File: src/rtl/usb3_ts_detect_pkg.sv
`default_nettype none
// ============================================================================
// Module      : usb3_ts_detect_pkg
// Description : Shared constants for the USB3 training ordered-set receiver.
//               Symbol values, alignment FSM encodings, the TS2 link-config
//               Reset bit index and a COM-word detect helper.
// Revision    : 1.0  initial release
// ============================================================================
package usb3_ts_detect_pkg;

    // Symbol constants
    localparam logic [7:0] c_SYM_COM    = 8'hBC;
    localparam logic [7:0] c_SYM_TS1_ID = 8'h4A;
    localparam logic [7:0] c_SYM_TS2_ID = 8'h45;

    // Alignment FSM encodings
    localparam logic [1:0] c_TSD_HUNT = 2'd0;
    localparam logic [1:0] c_TSD_W1   = 2'd1;
    localparam logic [1:0] c_TSD_W2   = 2'd2;
    localparam logic [1:0] c_TSD_W3   = 2'd3;

    // Reset request bit inside the TS2 link configuration symbol
    localparam int c_TS2_CFG_RESET = 0;

    // A full COM word: four K-coded 0xBC symbols
    function automatic logic is_com_word(input logic [31:0] data,
                                         input logic [3:0]  datak);
        return (datak == 4'hF) && (data == {4{c_SYM_COM}});
    endfunction

endpackage
`default_nettype wire

File: src/rtl/usb3_idle_count.sv
`default_nettype none
// ============================================================================
// Module      : usb3_idle_count
// Description : Logical-idle exit counter for Polling.Idle / Recovery.Idle.
//               irc counts consecutive idle words (saturating), itc starts on
//               the first idle word and counts every cycle (saturating).
//               o_train_idle_pass latches once both are saturated and holds
//               until i_train_idle falls.
// Ports       : local_clk          in   clock
//               reset              in   asynchronous active-high reset
//               i_rx_data[31:0]    in   descrambled RX word
//               i_rx_datak[3:0]    in   K flags
//               i_rx_valid         in   word qualifier
//               i_train_idle       in   LTSSM in an Idle substate
//               o_train_idle_pass  out  idle exit criterion met (level)
// Revision    : 1.0  initial release
// ============================================================================
module usb3_idle_count #(
    parameter int IDLE_RX_WORDS = 2,
    parameter int IDLE_TX_WORDS = 4
) (
    input  logic        local_clk,
    input  logic        reset,
    input  logic [31:0] i_rx_data,
    input  logic [3:0]  i_rx_datak,
    input  logic        i_rx_valid,
    input  logic        i_train_idle,
    output logic        o_train_idle_pass
);

    localparam int c_IRC_W = $clog2(IDLE_RX_WORDS + 1);
    localparam int c_ITC_W = $clog2(IDLE_TX_WORDS + 1);
    localparam logic [c_IRC_W-1:0] c_IRC_MAX = c_IRC_W'(IDLE_RX_WORDS);
    localparam logic [c_ITC_W-1:0] c_ITC_MAX = c_ITC_W'(IDLE_TX_WORDS);
    localparam logic [c_ITC_W-1:0] c_ITC_ONE = c_ITC_W'(1);

    logic [c_IRC_W-1:0] r_irc;
    logic [c_ITC_W-1:0] r_itc;
    logic               r_pass;

    logic w_idle_word;
    logic w_busy_word;
    logic w_irc_sat;
    logic w_itc_sat;

    assign w_idle_word = i_rx_valid && (i_rx_data == 32'h0) && (i_rx_datak == 4'h0);
    assign w_busy_word = i_rx_valid && !w_idle_word;
    assign w_irc_sat   = (r_irc == c_IRC_MAX);
    assign w_itc_sat   = (r_itc == c_ITC_MAX);

    always_ff @(posedge local_clk or posedge reset) begin
        if (reset) begin
            r_irc  <= '0;
            r_itc  <= '0;
            r_pass <= 1'b0;
        end else if (!i_train_idle) begin
            r_irc  <= '0;
            r_itc  <= '0;
            r_pass <= 1'b0;
        end else begin
            // Uses the counter values from the previous edge, so pass lands
            // one cycle after both counters saturate and survives a clear.
            r_pass <= r_pass | (w_irc_sat & w_itc_sat);
            if (w_busy_word) begin
                r_irc <= '0;
                r_itc <= '0;
            end else begin
                if (w_idle_word && !w_irc_sat) begin
                    r_irc <= r_irc + 1'b1;
                end
                // itc is nonzero only while a run is in progress; it keeps
                // counting through rx_valid gaps.
                if (r_itc != '0) begin
                    if (!w_itc_sat) begin
                        r_itc <= r_itc + 1'b1;
                    end
                end else if (w_idle_word) begin
                    r_itc <= c_ITC_ONE;
                end
            end
        end
    end

    assign o_train_idle_pass = r_pass;

endmodule
`default_nettype wire

File: src/rtl/usb3_ts_detect.sv
`default_nettype none
// ============================================================================
// Module      : usb3_ts_detect
// Description : Training ordered-set receiver. Word-aligns and validates
//               TS1/TS2 ordered sets (COM word + three body words), reports
//               malformed sets, captures the TS2 link configuration symbol,
//               and counts logical idle for the LTSSM idle exit.
//               Optional macro USB3_TS_HOTRESET_EN enables hot_reset
//               detection (two consecutive TS2s with the Reset bit set);
//               without it hot_reset is tied low.
// Ports       : local_clk          in   PIPE-side clock
//               reset              in   asynchronous active-high reset
//               rx_data[31:0]      in   descrambled RX word, byte[7:0] first
//               rx_datak[3:0]      in   K flag per byte
//               rx_valid           in   word qualifier
//               train_idle         in   LTSSM in Polling.Idle/Recovery.Idle
//               train_ts1          out  pulse per valid TS1
//               train_ts2          out  pulse per valid TS2
//               ts_link_cfg[7:0]   out  link config of last valid TS2
//               ts_err             out  pulse per malformed ordered set
//               train_idle_pass    out  idle exit criterion met (level)
//               hot_reset          out  TS2 Reset bit seen (level)
// Revision    : 1.0  initial release
// ============================================================================
module usb3_ts_detect
    import usb3_ts_detect_pkg::*;
#(
    parameter int IDLE_RX_WORDS = 2,
    parameter int IDLE_TX_WORDS = 4
) (
    input  logic        local_clk,
    input  logic        reset,
    input  logic [31:0] rx_data,
    input  logic [3:0]  rx_datak,
    input  logic        rx_valid,
    input  logic        train_idle,
    output logic        train_ts1,
    output logic        train_ts2,
    output logic [7:0]  ts_link_cfg,
    output logic        ts_err,
    output logic        train_idle_pass,
    output logic        hot_reset
);

    logic [1:0] r_state;
    logic [7:0] r_id;
    logic [7:0] r_cfg;
    logic       r_train_ts1;
    logic       r_train_ts2;
    logic       r_ts_err;
    logic [7:0] r_ts_link_cfg;

    logic w_com;
    logic w_w1_ok;
    logic w_body_ok;

    assign w_com = is_com_word(rx_data, rx_datak);

    // w1: byte0 = 0x00, bytes 2/3 equal and a known TS identifier
    assign w_w1_ok = (rx_datak == 4'h0) &&
                     (rx_data[7:0] == 8'h00) &&
                     (rx_data[23:16] == rx_data[31:24]) &&
                     ((rx_data[23:16] == c_SYM_TS1_ID) ||
                      (rx_data[23:16] == c_SYM_TS2_ID));

    assign w_body_ok = (rx_datak == 4'h0) && (rx_data == {4{r_id}});

    always_ff @(posedge local_clk or posedge reset) begin
        if (reset) begin
            r_state       <= c_TSD_HUNT;
            r_id          <= 8'h00;
            r_cfg         <= 8'h00;
            r_train_ts1   <= 1'b0;
            r_train_ts2   <= 1'b0;
            r_ts_err      <= 1'b0;
            r_ts_link_cfg <= 8'h00;
        end else begin
            r_train_ts1 <= 1'b0;
            r_train_ts2 <= 1'b0;
            r_ts_err    <= 1'b0;
            case (r_state)
                c_TSD_HUNT: begin
                    if (rx_valid && w_com) begin
                        r_state <= c_TSD_W1;
                    end
                end
                c_TSD_W1: begin
                    if (!rx_valid) begin
                        r_state <= c_TSD_HUNT;
                    end else if (w_com) begin
                        // Resync: this COM word becomes the new w0
                        r_ts_err <= 1'b1;
                        r_state  <= c_TSD_W1;
                    end else if (w_w1_ok) begin
                        r_id    <= rx_data[23:16];
                        r_cfg   <= rx_data[15:8];
                        r_state <= c_TSD_W2;
                    end else begin
                        r_ts_err <= 1'b1;
                        r_state  <= c_TSD_HUNT;
                    end
                end
                c_TSD_W2: begin
                    if (!rx_valid) begin
                        r_state <= c_TSD_HUNT;
                    end else if (w_com) begin
                        r_ts_err <= 1'b1;
                        r_state  <= c_TSD_W1;
                    end else if (w_body_ok) begin
                        r_state <= c_TSD_W3;
                    end else begin
                        r_ts_err <= 1'b1;
                        r_state  <= c_TSD_HUNT;
                    end
                end
                c_TSD_W3: begin
                    if (!rx_valid) begin
                        r_state <= c_TSD_HUNT;
                    end else if (w_com) begin
                        r_ts_err <= 1'b1;
                        r_state  <= c_TSD_W1;
                    end else if (w_body_ok) begin
                        r_state <= c_TSD_HUNT;
                        if (r_id == c_SYM_TS2_ID) begin
                            r_train_ts2   <= 1'b1;
                            r_ts_link_cfg <= r_cfg;
                        end else begin
                            r_train_ts1 <= 1'b1;
                        end
                    end else begin
                        r_ts_err <= 1'b1;
                        r_state  <= c_TSD_HUNT;
                    end
                end
                default: begin
                    r_state <= c_TSD_HUNT;
                end
            endcase
        end
    end

    assign train_ts1   = r_train_ts1;
    assign train_ts2   = r_train_ts2;
    assign ts_err      = r_ts_err;
    assign ts_link_cfg = r_ts_link_cfg;

`ifdef USB3_TS_HOTRESET_EN
    // Evaluated from the registered TS pulses, so hot_reset moves one cycle
    // after the TS pulse that causes it.
    logic r_ts2_run;
    logic r_hot_reset;

    always_ff @(posedge local_clk or posedge reset) begin
        if (reset) begin
            r_ts2_run   <= 1'b0;
            r_hot_reset <= 1'b0;
        end else if (r_train_ts2) begin
            if (r_ts_link_cfg[c_TS2_CFG_RESET]) begin
                if (r_ts2_run) begin
                    r_hot_reset <= 1'b1;
                end
                r_ts2_run <= 1'b1;
            end else begin
                r_ts2_run   <= 1'b0;
                r_hot_reset <= 1'b0;
            end
        end else if (r_train_ts1) begin
            r_ts2_run   <= 1'b0;
            r_hot_reset <= 1'b0;
        end
    end

    assign hot_reset = r_hot_reset;
`else
    assign hot_reset = 1'b0;
`endif

    usb3_idle_count #(
        .IDLE_RX_WORDS (IDLE_RX_WORDS),
        .IDLE_TX_WORDS (IDLE_TX_WORDS)
    ) u_idle_count (
        .local_clk         (local_clk),
        .reset             (reset),
        .i_rx_data         (rx_data),
        .i_rx_datak        (rx_datak),
        .i_rx_valid        (rx_valid),
        .i_train_idle      (train_idle),
        .o_train_idle_pass (train_idle_pass)
    );

endmodule
`default_nettype wire

File: config.mk
export PLATFORM = asap7
export DESIGN_NAME = usb3_ts_detect
export DESIGN_NICKNAME = d
export VERILOG_FILES = /design/src/rtl/usb3_ts_detect_pkg.sv /design/src/rtl/usb3_idle_count.sv /design/src/rtl/usb3_ts_detect.sv
export SDC_FILE = /design/constraint.sdc
export NUM_CORES = 1
export LEC_CHECK = 0
export ABC_AREA = 1
export BUFFER_PORTS_ARGS = -buffer_cell BUFx2_ASAP7_75t_R
export CORE_ASPECT_RATIO = 2
export CORE_MARGIN = 0.5
export CORE_UTILIZATION = 63
export CORNER = TC
export CTS_CLUSTER_SIZE = 12
export DETAILED_ROUTE_END_ITERATION = 6
export GPL_TIMING_DRIVEN = 0
export HOLD_SLACK_MARGIN = 2.0
export PLACE_DENSITY = 0.87
export RECOVER_POWER = 25
export SYNTH_ARGS = -nofsm -noshare
export SYNTH_HDL_FRONTEND = slang
export SYNTH_SLANG_ARGS = --single-unit
File: constraint.sdc
# times in ps, capacitances in fF
create_clock -name local_clk -period 890 [get_ports local_clk]
set_clock_uncertainty 10 [all_clocks]
set_input_delay 178 -clock local_clk [delete_from_list [all_inputs] [get_ports local_clk]]
set_output_delay 178 -clock local_clk [all_outputs]
set_load 0.5 [all_outputs]
==> results.py, run 1 <==
metrics = {
    "power_and_ir_drop": {
        "ir_drop_mv": 0.5336,
        "power_density_mw_per_mm2": 1445,
        "p_leak_uw": 0.04483,
    },
    "floorplanning": {
        "pin_count": 53,
        "die_width_um": 7.384,
        "die_h_um": 13.77,
        "std_cell_rows": 47,
        "fp.coreArea_um2": 80.18,
        "die-area_um2": 101.7,
        "floorplan.initialDensity_pct": 64.07,
    },
    "finish": {
        "antenna-diode-count": 0,
        "num-nets-final": 525,
        "final_layout_size_suffix_gt1_share_pct": 33.54,
        "final_core_util_pct": 74.45,
        "layout_common_cells": "INVx1_ASAP7_75t_R (57), NOR2x1_ASAP7_75t_R (56), NAND2x1_ASAP7_75t_R (49)",
        "postLayoutCellArea_um2": 59.69,
        "area_growth_syn_to_layout_pct": 16.21,
        "final_common_cell": "INVx1_ASAP7_75t_R",
    },
    "logic_synthesis": {
        "post_synthesis_cell_area_um2": 51.37,
        "post_synth_num_cell_types": 40,
        "post_synth_inst_count": 400,
        "synth_seq_cells": 35,
        "yosysSeqAreaShare_pct": 25.83,
        "yosysWarnings": 1,
        "post_synth.cell_area_avg_um2": 0.1284,
    },
    "clock_tree": {
        "cts.sink_count": 35,
        "ctsHtreeMaxLevel": 2,
        "cts_made_buffers": 5,
        "clock_tree_buffer_depth": 2,
        "worstSkewPairLatency_ps": 56,
        "post_cts.repair.setup_buffers": 0,
        "clkTransAtPathRegs_ps": 23,
        "clock_tree_from_tritoncts": "done",
        "cts-resized-gates": 0,
        "ctsHoldBuffers": 0,
        "clk_root_buf": "BUFx4_ASAP7_75t_R",
    },
    "timing": {
        "final.min_clock_period_ps": 394.1,
        "report.final.hold_viol_count": 0,
        "max_freq_mhz": 2538,
        "min_period_over_period_pct": 44.28,
        "tightestPinTransition_ps": 284.7,
        "timing.slew.headroom_pct": 11.02,
        "setup_repair_after_global_routing_missed_its_margin": "false",
        "totalNegativeSetupSlack_ps": 0,
        "timing.final.ws_setup_ps": 495.9,
        "report.final.setup_viol": 0,
        "drv_slew": 0,
    },
    "critical_path": {
        "critical_path.reg2reg.startpoint": "r_id[1]$_DFFE_PP0P_",
        "timing.critical_path.arrival_ps": 423,
        "critical_path_peak_fanout": 8,
        "critical_path_required_ps": 919,
        "worst-setup-path-type": "in2reg",
        "startpoint_type": "input pin",
        "critical_path.endpoint_type": "flop",
        "r2r_end": "ts_link_cfg[5]$_DFFE_PP0P_",
        "endpoint": "ts_link_cfg[3]$_DFFE_PP0P_",
        "worst_r2r_path_depth": 10,
        "critical_path.startpoint": "rx_data[10]",
        "timing.reg2reg.setup_slack_ps": 574,
    },
    "drt": {
        "dr_wl_m3_um": 533,
        "routed_via_density": 5.852,
        "route.detailed.drc": 0,
        "drt_iter0_drc": 64,
        "detailed_routing_wirelength_on_m2_um": 302,
        "first_pass_iters": 2,
        "wl_per_cell_um": 1.581,
        "drt-total-wl_um": 917,
        "final_antenna_net_count": 0,
        "m4WireLength_um": 55,
        "detailed_route_via_count": 3394,
    },
    "grt": {
        "number_of_global_route_vias_before_repair": 3206,
        "grtUsageTotal_pct": 12.10,
        "gr-total-overflow": 0,
        "global_route_wire_length_before_repair_um": 1480,
        "largest_net_degree_at_the_start_of_global_routing": 36,
    },
    "placed_design": {
        "dpl-instance-area_um2": 58.80,
        "io_buffers": 44,
        "globalplace.congestion": 0.5575,
        "detailedPlace.worstSlack_ps": 436.5,
        "dpl.hpwl_um": 782.5,
    },
    "job": {
        "drv.max_cap_violation_count": 0,
    },
    "status": {
        "outcome": "completed",
    },
    "min_path": {
        "worst_hold_path_type": "reg2reg",
    },
}
-- flip-flops by register name, indices dropped and copies added (netlist names), 2 cells and up --
register            count
ts_link_cfg             8
r_id                    8
u_idle_count.r_itc      3
r_cfg                   8
u_idle_count.r_irc      2
r_state                 2
-- layout make-up --
cell class,instances,area [um^2]
Multi-Input combinational cell,281,32.59
Fill cell,453,20.48
Sequential cell,35,13.27
Timing Repair Buffer,44,3.208
Inverter,62,2.843
Tap cell,94,2.741
Buffer,20,2.581
Tie cell,36,1.575
Clock buffer,6,0.7144
Clock inverter,2,0.1750
-- how the worst min path moves through the flow --
| stage | startpoint | to | slack, ps | depth (start not counted) |
|---|---|---|---|---|
| global route | r_cfg[5]$_DFFE_PP0P_ | r_cfg[5]$_DFFE_PP0P_ | 48 | 1 |
| CTS | r_cfg[5]$_DFFE_PP0P_ | r_cfg[5]$_DFFE_PP0P_ | 46 | 1 |
| floorplan | r_cfg[0]$_DFFE_PP0P_ | r_cfg[0]$_DFFE_PP0P_ | 45 | 1 |
| global placement | r_cfg[3]$_DFFE_PP0P_ | r_cfg[3]$_DFFE_PP0P_ | 47 | 1 |
| finish | r_cfg[3]$_DFFE_PP0P_ | r_cfg[3]$_DFFE_PP0P_ | 46 | 1 |
| detailed placement | r_cfg[3]$_DFFE_PP0P_ | r_cfg[3]$_DFFE_PP0P_ | 47 | 1 |
-- synth_stat cells, drive strengths merged --
library cell,instances,share of area [%]
NAND2,55,10
BUF,20,5.0
AND4,10,2.0
XOR2,25,7.8
TIELO,1,0.085
OR4,5,0.99
OR5,1,0.23
OA21,4,0.79
AO22,1,0.26
INV,62,5.5
AND5,7,1.6
AND3,8,1.4
NAND3,12,4.3
AND2,13,2.3
NOR2,67,13
AOI21,10,2.3
OA211,1,0.23
OR2,1,0.17
AO21,4,0.68
OR3,7,1.2
DFFASRHQN,35,26
AOI211,1,0.34
OAI22,1,0.28
OAI21,16,3.6
TIEHI,1,0.085
NOR3,11,3.7
XNOR2,21,6.6
-- cells by family (layout without fill, tap and decap cells) --
family                 count (synthesis)  after routing  share of synthesized area [%]
buffers and inverters                 82            134                          10.56
flip-flops                            35             35                          25.83
AO/OA/AOI/OAI                         38             38                          8.487
AND/OR/NAND/NOR                      197            197                          40.56
other                                  2             36                         0.1703
XOR/XNOR                              46             46                          14.39
-- critical path, stage by stage --
cell                 delay, ps
BUFx2_ASAP7_75t_R           23
INVx2_ASAP7_75t_R           17
NOR2x1_ASAP7_75t_R          18
NAND2x2_ASAP7_75t_R         17
NOR2x1_ASAP7_75t_R          17
NAND2x1_ASAP7_75t_R         15
NOR2x1_ASAP7_75t_R          13
AOI21x1_ASAP7_75t_R         28
AND4x1_ASAP7_75t_R          40
BUFx6f_ASAP7_75t_R          23
AOI21x1_ASAP7_75t_R         16
NOR2x2_ASAP7_75t_R          13
-- through the flow --
step / total power (uW) / std cells / hold WS, ps
after floorplan: 47.52 / 434 / 44.69
after global placement: 54.22 / 572 / 46.56
after detailed placement: 54.33 / 572 / 46.92
after CTS: 86.54 / 580 / 46.13
after global routing: 89.08 / 580 / 47.91
final: 86.25 / 580 / 45.76
-- report_power, final --
part / switching (uW) / leakage [uW] / internal (uW)
combinational: 14.0 / 0.0381 / 10.1
clock: 16.7 / 0.00111 / 16.0
sequential: 0.160 / 0.00559 / 29.3
total: 30.8 / 0.0448 / 55.4
-- per-layer routing --
| metal | vias up | GRT usage [%] |
|---|---|---|
| M5 | 2 | 3.564 |
| M3 | 165 | 27.57 |
| M6 | 0 | 0 |
| M2 | 1816 | 25.36 |
| M4 | 31 | 1.389 |
| M7 | - | 0 |
| M1 | 1380 | - |
Note: power is estimated with default switching activity, not from simulation.
==> inputs of run 2 (changes only) <==
--- a/config.mk
+++ b/config.mk
@@ -9,13 +9,13 @@
 export BUFFER_PORTS_ARGS = -buffer_cell BUFx2_ASAP7_75t_R
 export CORE_ASPECT_RATIO = 2
 export CORE_MARGIN = 0.5
-export CORE_UTILIZATION = 63
+export CORE_UTILIZATION = 59
 export CORNER = TC
 export CTS_CLUSTER_SIZE = 12
 export DETAILED_ROUTE_END_ITERATION = 6
 export GPL_TIMING_DRIVEN = 0
 export HOLD_SLACK_MARGIN = 2.0
-export PLACE_DENSITY = 0.87
+export PLACE_DENSITY = 0.83
 export RECOVER_POWER = 25
 export SYNTH_ARGS = -nofsm -noshare
 export SYNTH_HDL_FRONTEND = slang
==> constraint.sdc (replaced) <==
# times in ps, capacitances in fF
create_clock -name local_clk -period 395 [get_ports local_clk]
set_clock_uncertainty 10 [all_clocks]
set_input_delay 79 -clock local_clk [delete_from_list [all_inputs] [get_ports local_clk]]
set_output_delay 79 -clock local_clk [all_outputs]
set_load 0.5 [all_outputs]
==> results.py, run 2 (synthesis results as in run 1) <==
metrics = {
    "timing": {
        "final.min_clock_period_ps": 314.3,
        "timing.slew.headroom_pct": 71.59,
        "min_period_over_period_pct": 79.58,
        "drv_slew": 0,
        "timing.final.ws_setup_ps": 80.68,
        "setup_repair_after_global_routing_missed_its_margin": "false",
        "tightestPinTransition_ps": 90.90,
        "max_freq_mhz": 3181,
        "report.final.setup_viol": 0,
        "fin_worst_hold_slack_ps": 27.49,
        "totalNegativeSetupSlack_ps": 0,
        "report.final.hold_viol_count": 0,
    },
    "clock_tree": {
        "cts.sink_count": 35,
        "worstSkewPairLatency_ps": 57,
        "clock_tree_buffer_depth": 2,
        "ctsHoldBuffers": 0,
        "cts_made_buffers": 5,
        "ctsHtreeMaxLevel": 2,
        "post_cts.repair.setup_buffers": 0,
        "cts-resized-gates": 0,
        "clock_tree_from_tritoncts": "done",
        "clk_root_buf": "BUFx4_ASAP7_75t_R",
        "clkTransAtPathRegs_ps": 24,
    },
    "grt": {
        "grtUsageTotal_pct": 11.91,
        "largest_net_degree_at_the_start_of_global_routing": 36,
        "global_route_wire_length_before_repair_um": 1545,
        "number_of_global_route_vias_before_repair": 3346,
        "gr-total-overflow": 0,
    },
    "drt": {
        "drt-total-wl_um": 972,
        "first_pass_iters": 3,
        "drt_iter0_drc": 24,
        "routed_via_density": 5.923,
        "route.detailed.drc": 0,
        "wl_per_cell_um": 1.664,
        "detailed_route_via_count": 3459,
        "final_antenna_net_count": 0,
    },
    "placed_design": {
        "dpl.hpwl_um": 850.4,
        "detailedPlace.worstSlack_ps": 38.22,
        "io_buffers": 44,
        "dpl-instance-area_um2": 58.86,
        "globalplace.congestion": 0.5725,
    },
    "status": {
        "outcome": "completed",
    },
    "power_and_ir_drop": {
        "power_density_mw_per_mm2": 3276,
        "pwr-share-clk_pct": 38.0,
        "share_comb_of_total_power_pct": 28.2,
        "internal_power_uw": 125.2,
        "netSwitchingPower_uw": 71.43,
        "ir_drop_mv": 1.741,
        "power.share.sequential_pct": 33.7,
        "switching_share_pct": 36.32,
        "p_leak_uw": 0.04520,
    },
    "min_path": {
        "worst_hold_path_type": "in2async",
    },
    "finish": {
        "final_layout_size_suffix_gt1_share_pct": 33.81,
        "postLayoutCellArea_um2": 60.03,
        "num-nets-final": 527,
        "antenna-diode-count": 0,
        "layout_common_cells": "INVx1_ASAP7_75t_R (57), NOR2x1_ASAP7_75t_R (56), NAND2x1_ASAP7_75t_R (49)",
        "area_growth_syn_to_layout_pct": 16.86,
        "fillerInstances": 512,
        "final_common_cell": "INVx1_ASAP7_75t_R",
    },
    "critical_path": {
        "worst-setup-path-type": "reg2reg",
        "timing.critical_path.arrival_ps": 343,
        "critical_path_required_ps": 424,
        "critical_path_peak_fanout": 8,
        "startpoint_type": "flop",
        "critical_path.endpoint_type": "flop",
    },
    "floorplanning": {
        "die-area_um2": 107.8,
        "floorplan.initialDensity_pct": 60.66,
        "pin_count": 53,
        "die_h_um": 14.19,
        "fp.coreArea_um2": 84.68,
        "die_width_um": 7.597,
        "std_cell_rows": 48,
    },
    "job": {
        "drv.max_cap_violation_count": 0,
    },
}
==> run 2: cell types whose count changed in the layout (fill, tap and decap cells not counted) <==
cell / change
INVx3_ASAP7_75t_R: -1
INVx5_ASAP7_75t_R: -1
BUFx2_ASAP7_75t_R: +1
BUFx10_ASAP7_75t_R: +1
INVx4_ASAP7_75t_R: +2
==> run 2: worst paths after layout <==
kind	start	endpoint	slack (ps)	depth (start not counted)
setup reg to reg	r_id[3]$_DFFE_PP0P_	ts_link_cfg[4]$_DFFE_PP0P_	81	10
setup / recovery	r_id[3]$_DFFE_PP0P_	ts_link_cfg[4]$_DFFE_PP0P_	81	10
hold / removal	reset	r_cfg[2]$_DFFE_PP0P_	27	2
max in group asynchronous	reset	u_idle_count.r_itc[2]$_DFFE_PP0P_	270	3
hold reg to reg	r_cfg[3]$_DFFE_PP0P_	r_cfg[3]$_DFFE_PP0P_	45	1
min in group local_clk	rx_data[16]	r_id[0]$_DFFE_PP0P_	32	3
==> run 2: power by group through the flow <==
stage	Combinational, uW	Sequential (uW)	Clock [uW]
final	55.5	66.4	74.8
after detailed placement	54.2	68.6	0
after floorplan	38.5	68.6	0
after global routing	57.7	66.4	78.4
after CTS	54.3	66.4	75.4
after global placement	53.6	68.6	0
==> run 2: worst max-delay path, cell delays in order (launching register included) <==
cell and delay (ps):
DFFASRHQNx1_ASAP7_75t_R 61, BUFx6f_ASAP7_75t_R 25, XNOR2x1_ASAP7_75t_R 32, NOR2x1_ASAP7_75t_R 21, NAND2x1_ASAP7_75t_R 15, NOR2x1_ASAP7_75t_R 17
NAND3x2_ASAP7_75t_R 23, NOR3x2_ASAP7_75t_R 18, NAND3x2_ASAP7_75t_R 32, NOR2x1_ASAP7_75t_R 26, NOR2x2_ASAP7_75t_R 12
==> run 2: cell type report <==
cell class                      count  area [um^2]  area share, %
Sequential cell                    35        13.27          22.10
Tie cell                           36        1.575          2.623
Buffer                             20        2.581          4.299
Clock inverter                      2       0.1750         0.2915
Multi-Input combinational cell    281        32.59          54.29
Inverter                           62        2.843          4.736
Clock buffer                        6       0.7144          1.190
Timing Repair Buffer               46        3.485          5.805
Tap cell                           96        2.799          4.664
==> run 2: stage by stage <==
stage | utilization, % | cells | total power, uW
final | 70.88 | 584 | 196.7
after global routing | 70.88 | 584 | 202.5
after CTS | 70.56 | 582 | 196.2
after detailed placement | 69.51 | 574 | 122.9
after global placement | 69.51 | 574 | 122.2
after floorplan | - | 434 | 107.0
==> run 2: layer usage <==
layer | wire, um | GRT usage [%] | part of all wire, %
M5 | 51 | 5.100 | 5.2
M2 | 276 | 19.55 | 28
M4 | 45 | 1.669 | 4.6
M6 | 0 | 0 | 0
M7 | 0 | 0 | 0
M3 | 599 | 30.47 | 62
==> inputs of run 3 (changes only) <==
==> constraint.sdc (replaced) <==
# times in ps, capacitances in fF
create_clock -name local_clk -period 315 [get_ports local_clk]
set_clock_uncertainty 10 [all_clocks]
set_input_delay 63 -clock local_clk [delete_from_list [all_inputs] [get_ports local_clk]]
set_output_delay 63 -clock local_clk [all_outputs]
set_load 0.5 [all_outputs]
==> results.py, run 3 (synthesis results as in run 1) <==
metrics = {
    "clock_tree": {
        "ctsHtreeMaxLevel": 2,
        "clock_tree_from_tritoncts": "done",
        "ctsHoldBuffers": 0,
        "cts_made_buffers": 5,
        "clkTransAtPathRegs_ps": 23,
        "clock_tree_buffer_depth": 2,
        "cts.sink_count": 35,
        "clk_root_buf": "BUFx4_ASAP7_75t_R",
        "worstSkewPairLatency_ps": 57,
    },
    "timing": {
        "setup_repair_after_global_routing_missed_its_margin": "true",
        "timing.final.ws_setup_ps": -2.835,
        "report.final.hold_viol_count": 0,
        "min_period_over_period_pct": 100.9,
        "tightestPinTransition_ps": 91.25,
        "fin_worst_hold_slack_ps": 12.07,
        "report.final.setup_viol": 6,
        "timing.slew.headroom_pct": 71.48,
        "drv_slew": 0,
        "totalNegativeSetupSlack_ps": -7.682,
        "max_freq_mhz": 3146,
        "final.min_clock_period_ps": 317.8,
    },
    "power_and_ir_drop": {
        "power_density_mw_per_mm2": 4071,
        "p_leak_uw": 0.04642,
        "ir_drop_mv": 2.025,
    },
    "finish": {
        "final_layout_size_suffix_gt1_share_pct": 34.62,
        "final_common_cell": "INVx1_ASAP7_75t_R",
        "layout_common_cells": "INVx1_ASAP7_75t_R (57), NOR2x1_ASAP7_75t_R (56), NAND2x1_ASAP7_75t_R (49)",
        "area_growth_syn_to_layout_pct": 17.94,
        "num-nets-final": 533,
        "antenna-diode-count": 0,
    },
    "floorplanning": {
        "die_width_um": 7.597,
        "floorplan.initialDensity_pct": 60.66,
        "fp.coreArea_um2": 84.68,
        "die_h_um": 14.19,
        "die-area_um2": 107.8,
        "pin_count": 53,
        "std_cell_rows": 48,
    },
    "status": {
        "violated_checks": "setup timing",
        "outcome": "finished, violations left",
    },
    "critical_path": {
        "critical_path_required_ps": 344,
        "critical_path.endpoint_type": "flop",
        "critical_path.reg2reg.startpoint": "r_id[1]$_DFFE_PP0P_",
        "timing.reg2reg.setup_slack_ps": -3,
        "critical_path_peak_fanout": 8,
        "startpoint_type": "flop",
        "timing.critical_path.arrival_ps": 346,
        "worst-setup-path-type": "reg2reg",
        "worst_r2r_path_depth": 10,
        "r2r_end": "ts_link_cfg[4]$_DFFE_PP0P_",
    },
    "job": {
        "drv.max_cap_violation_count": 0,
    },
    "drt": {
        "detailed_route_via_count": 3502,
        "first_pass_iters": 3,
        "route.detailed.drc": 0,
        "routed_via_density": 5.936,
        "drt_iter0_drc": 24,
        "final_antenna_net_count": 0,
        "wl_per_cell_um": 1.666,
        "drt-total-wl_um": 983,
    },
    "min_path": {
        "worst_hold_path_type": "in2async",
    },
    "grt": {
        "grtUsageTotal_pct": 11.91,
        "global_route_wire_length_before_repair_um": 1545,
        "largest_net_degree_at_the_start_of_global_routing": 36,
        "gr-total-overflow": 0,
        "number_of_global_route_vias_before_repair": 3346,
    },
    "placed_design": {
        "dpl.hpwl_um": 850.4,
        "io_buffers": 44,
        "globalplace.congestion": 0.5725,
    },
}
-- run 3: cell types whose count changed in the layout (fill, tap and decap cells not counted) --
cell / change
BUFx4f_ASAP7_75t_R: -1
BUFx6f_ASAP7_75t_R: +1
BUFx3_ASAP7_75t_R: +6
-- run 3: cell type report --
type                    instances  area (um^2)
inverters                      62        2.843
plain buffers                  20        2.610
repair buffers                 52        4.010
flip-flops and latches         35        13.27
clock buffers                   6       0.7144
multi-input cells             281        32.59
well taps                      96        2.799
clock inverters                 2       0.1750
fillers                       508        24.10
tie cells                      36        1.575
-- run 3: through the flow --
stage / setup slack [ps] / instances / instance area [um^2] / total power [uW] / utilization, %
2_1_floorplan: 18.47 / 434 / 52.85 / 134.2 / -
3_3_place_gp: -22.12 / 574 / 58.86 / 153.2 / 69.51
4_1_cts: 0.1919 / 582 / 59.75 / 246.0 / 70.56
6_report: -2.835 / 590 / 60.58 / 246.6 / 71.54
5_1_grt: -11.73 / 590 / 60.58 / 254.3 / 71.54
3_5_place_dp: -25.78 / 574 / 58.86 / 154.0 / 69.51
-- run 3: power breakdown --
part	switching, uW	internal, uW
clock	48.5	45.0
combinational	40.3	29.5
sequential	0.467	82.8
total	89.3	157
-- run 3: worst max-delay path: stages (launching register included) --
cell	delay, ps
DFFASRHQNx1_ASAP7_75t_R	62
BUFx6f_ASAP7_75t_R	27
XNOR2x2_ASAP7_75t_R	34
NOR2x1_ASAP7_75t_R	15
NAND2x1_ASAP7_75t_R	16
NOR2x1_ASAP7_75t_R	20
NAND2x2_ASAP7_75t_R	20
NOR3x2_ASAP7_75t_R	19
NAND3x2_ASAP7_75t_R	33
NOR2x1_ASAP7_75t_R	28
NOR2x2_ASAP7_75t_R	12
-- run 3: worst max-delay path by stage --
| stage | to | startpoint | cells past startpoint |
|---|---|---|---|
| 4_1_cts | ts_link_cfg[4]$_DFFE_PP0P_ | r_id[3]$_DFFE_PP0P_ | 10 |
| 3_3_place_gp | r_cfg[0]$_DFFE_PP0P_ | rx_data[10] | 13 |
| 5_1_grt | ts_link_cfg[4]$_DFFE_PP0P_ | r_id[3]$_DFFE_PP0P_ | 10 |
| 2_1_floorplan | ts_link_cfg[0]$_DFFE_PP0P_ | r_id[0]$_DFFE_PP0P_ | 11 |
| 3_5_place_dp | ts_link_cfg[0]$_DFFE_PP0P_ | rx_data[8] | 11 |
| 6_report | ts_link_cfg[4]$_DFFE_PP0P_ | r_id[1]$_DFFE_PP0P_ | 10 |
-- run 3: timing repair --
| item | CTS | global route |
|---|---|---|
| setup endpoints to repair | 0 | 8 |
| hold endpoints to repair | 0 | 0 |
| setup buffers | 0 | 6 |
| resized for setup | 0 | 1 |
-- run 3: metal layers --
metal	vias to the layer above	track usage, %	wire, um
M7	-	0	0
M4	47	1.669	50
M5	0	5.100	54
M3	193	30.47	601
M6	0	0	0
M2	1866	19.55	277
M1	1396	-	-
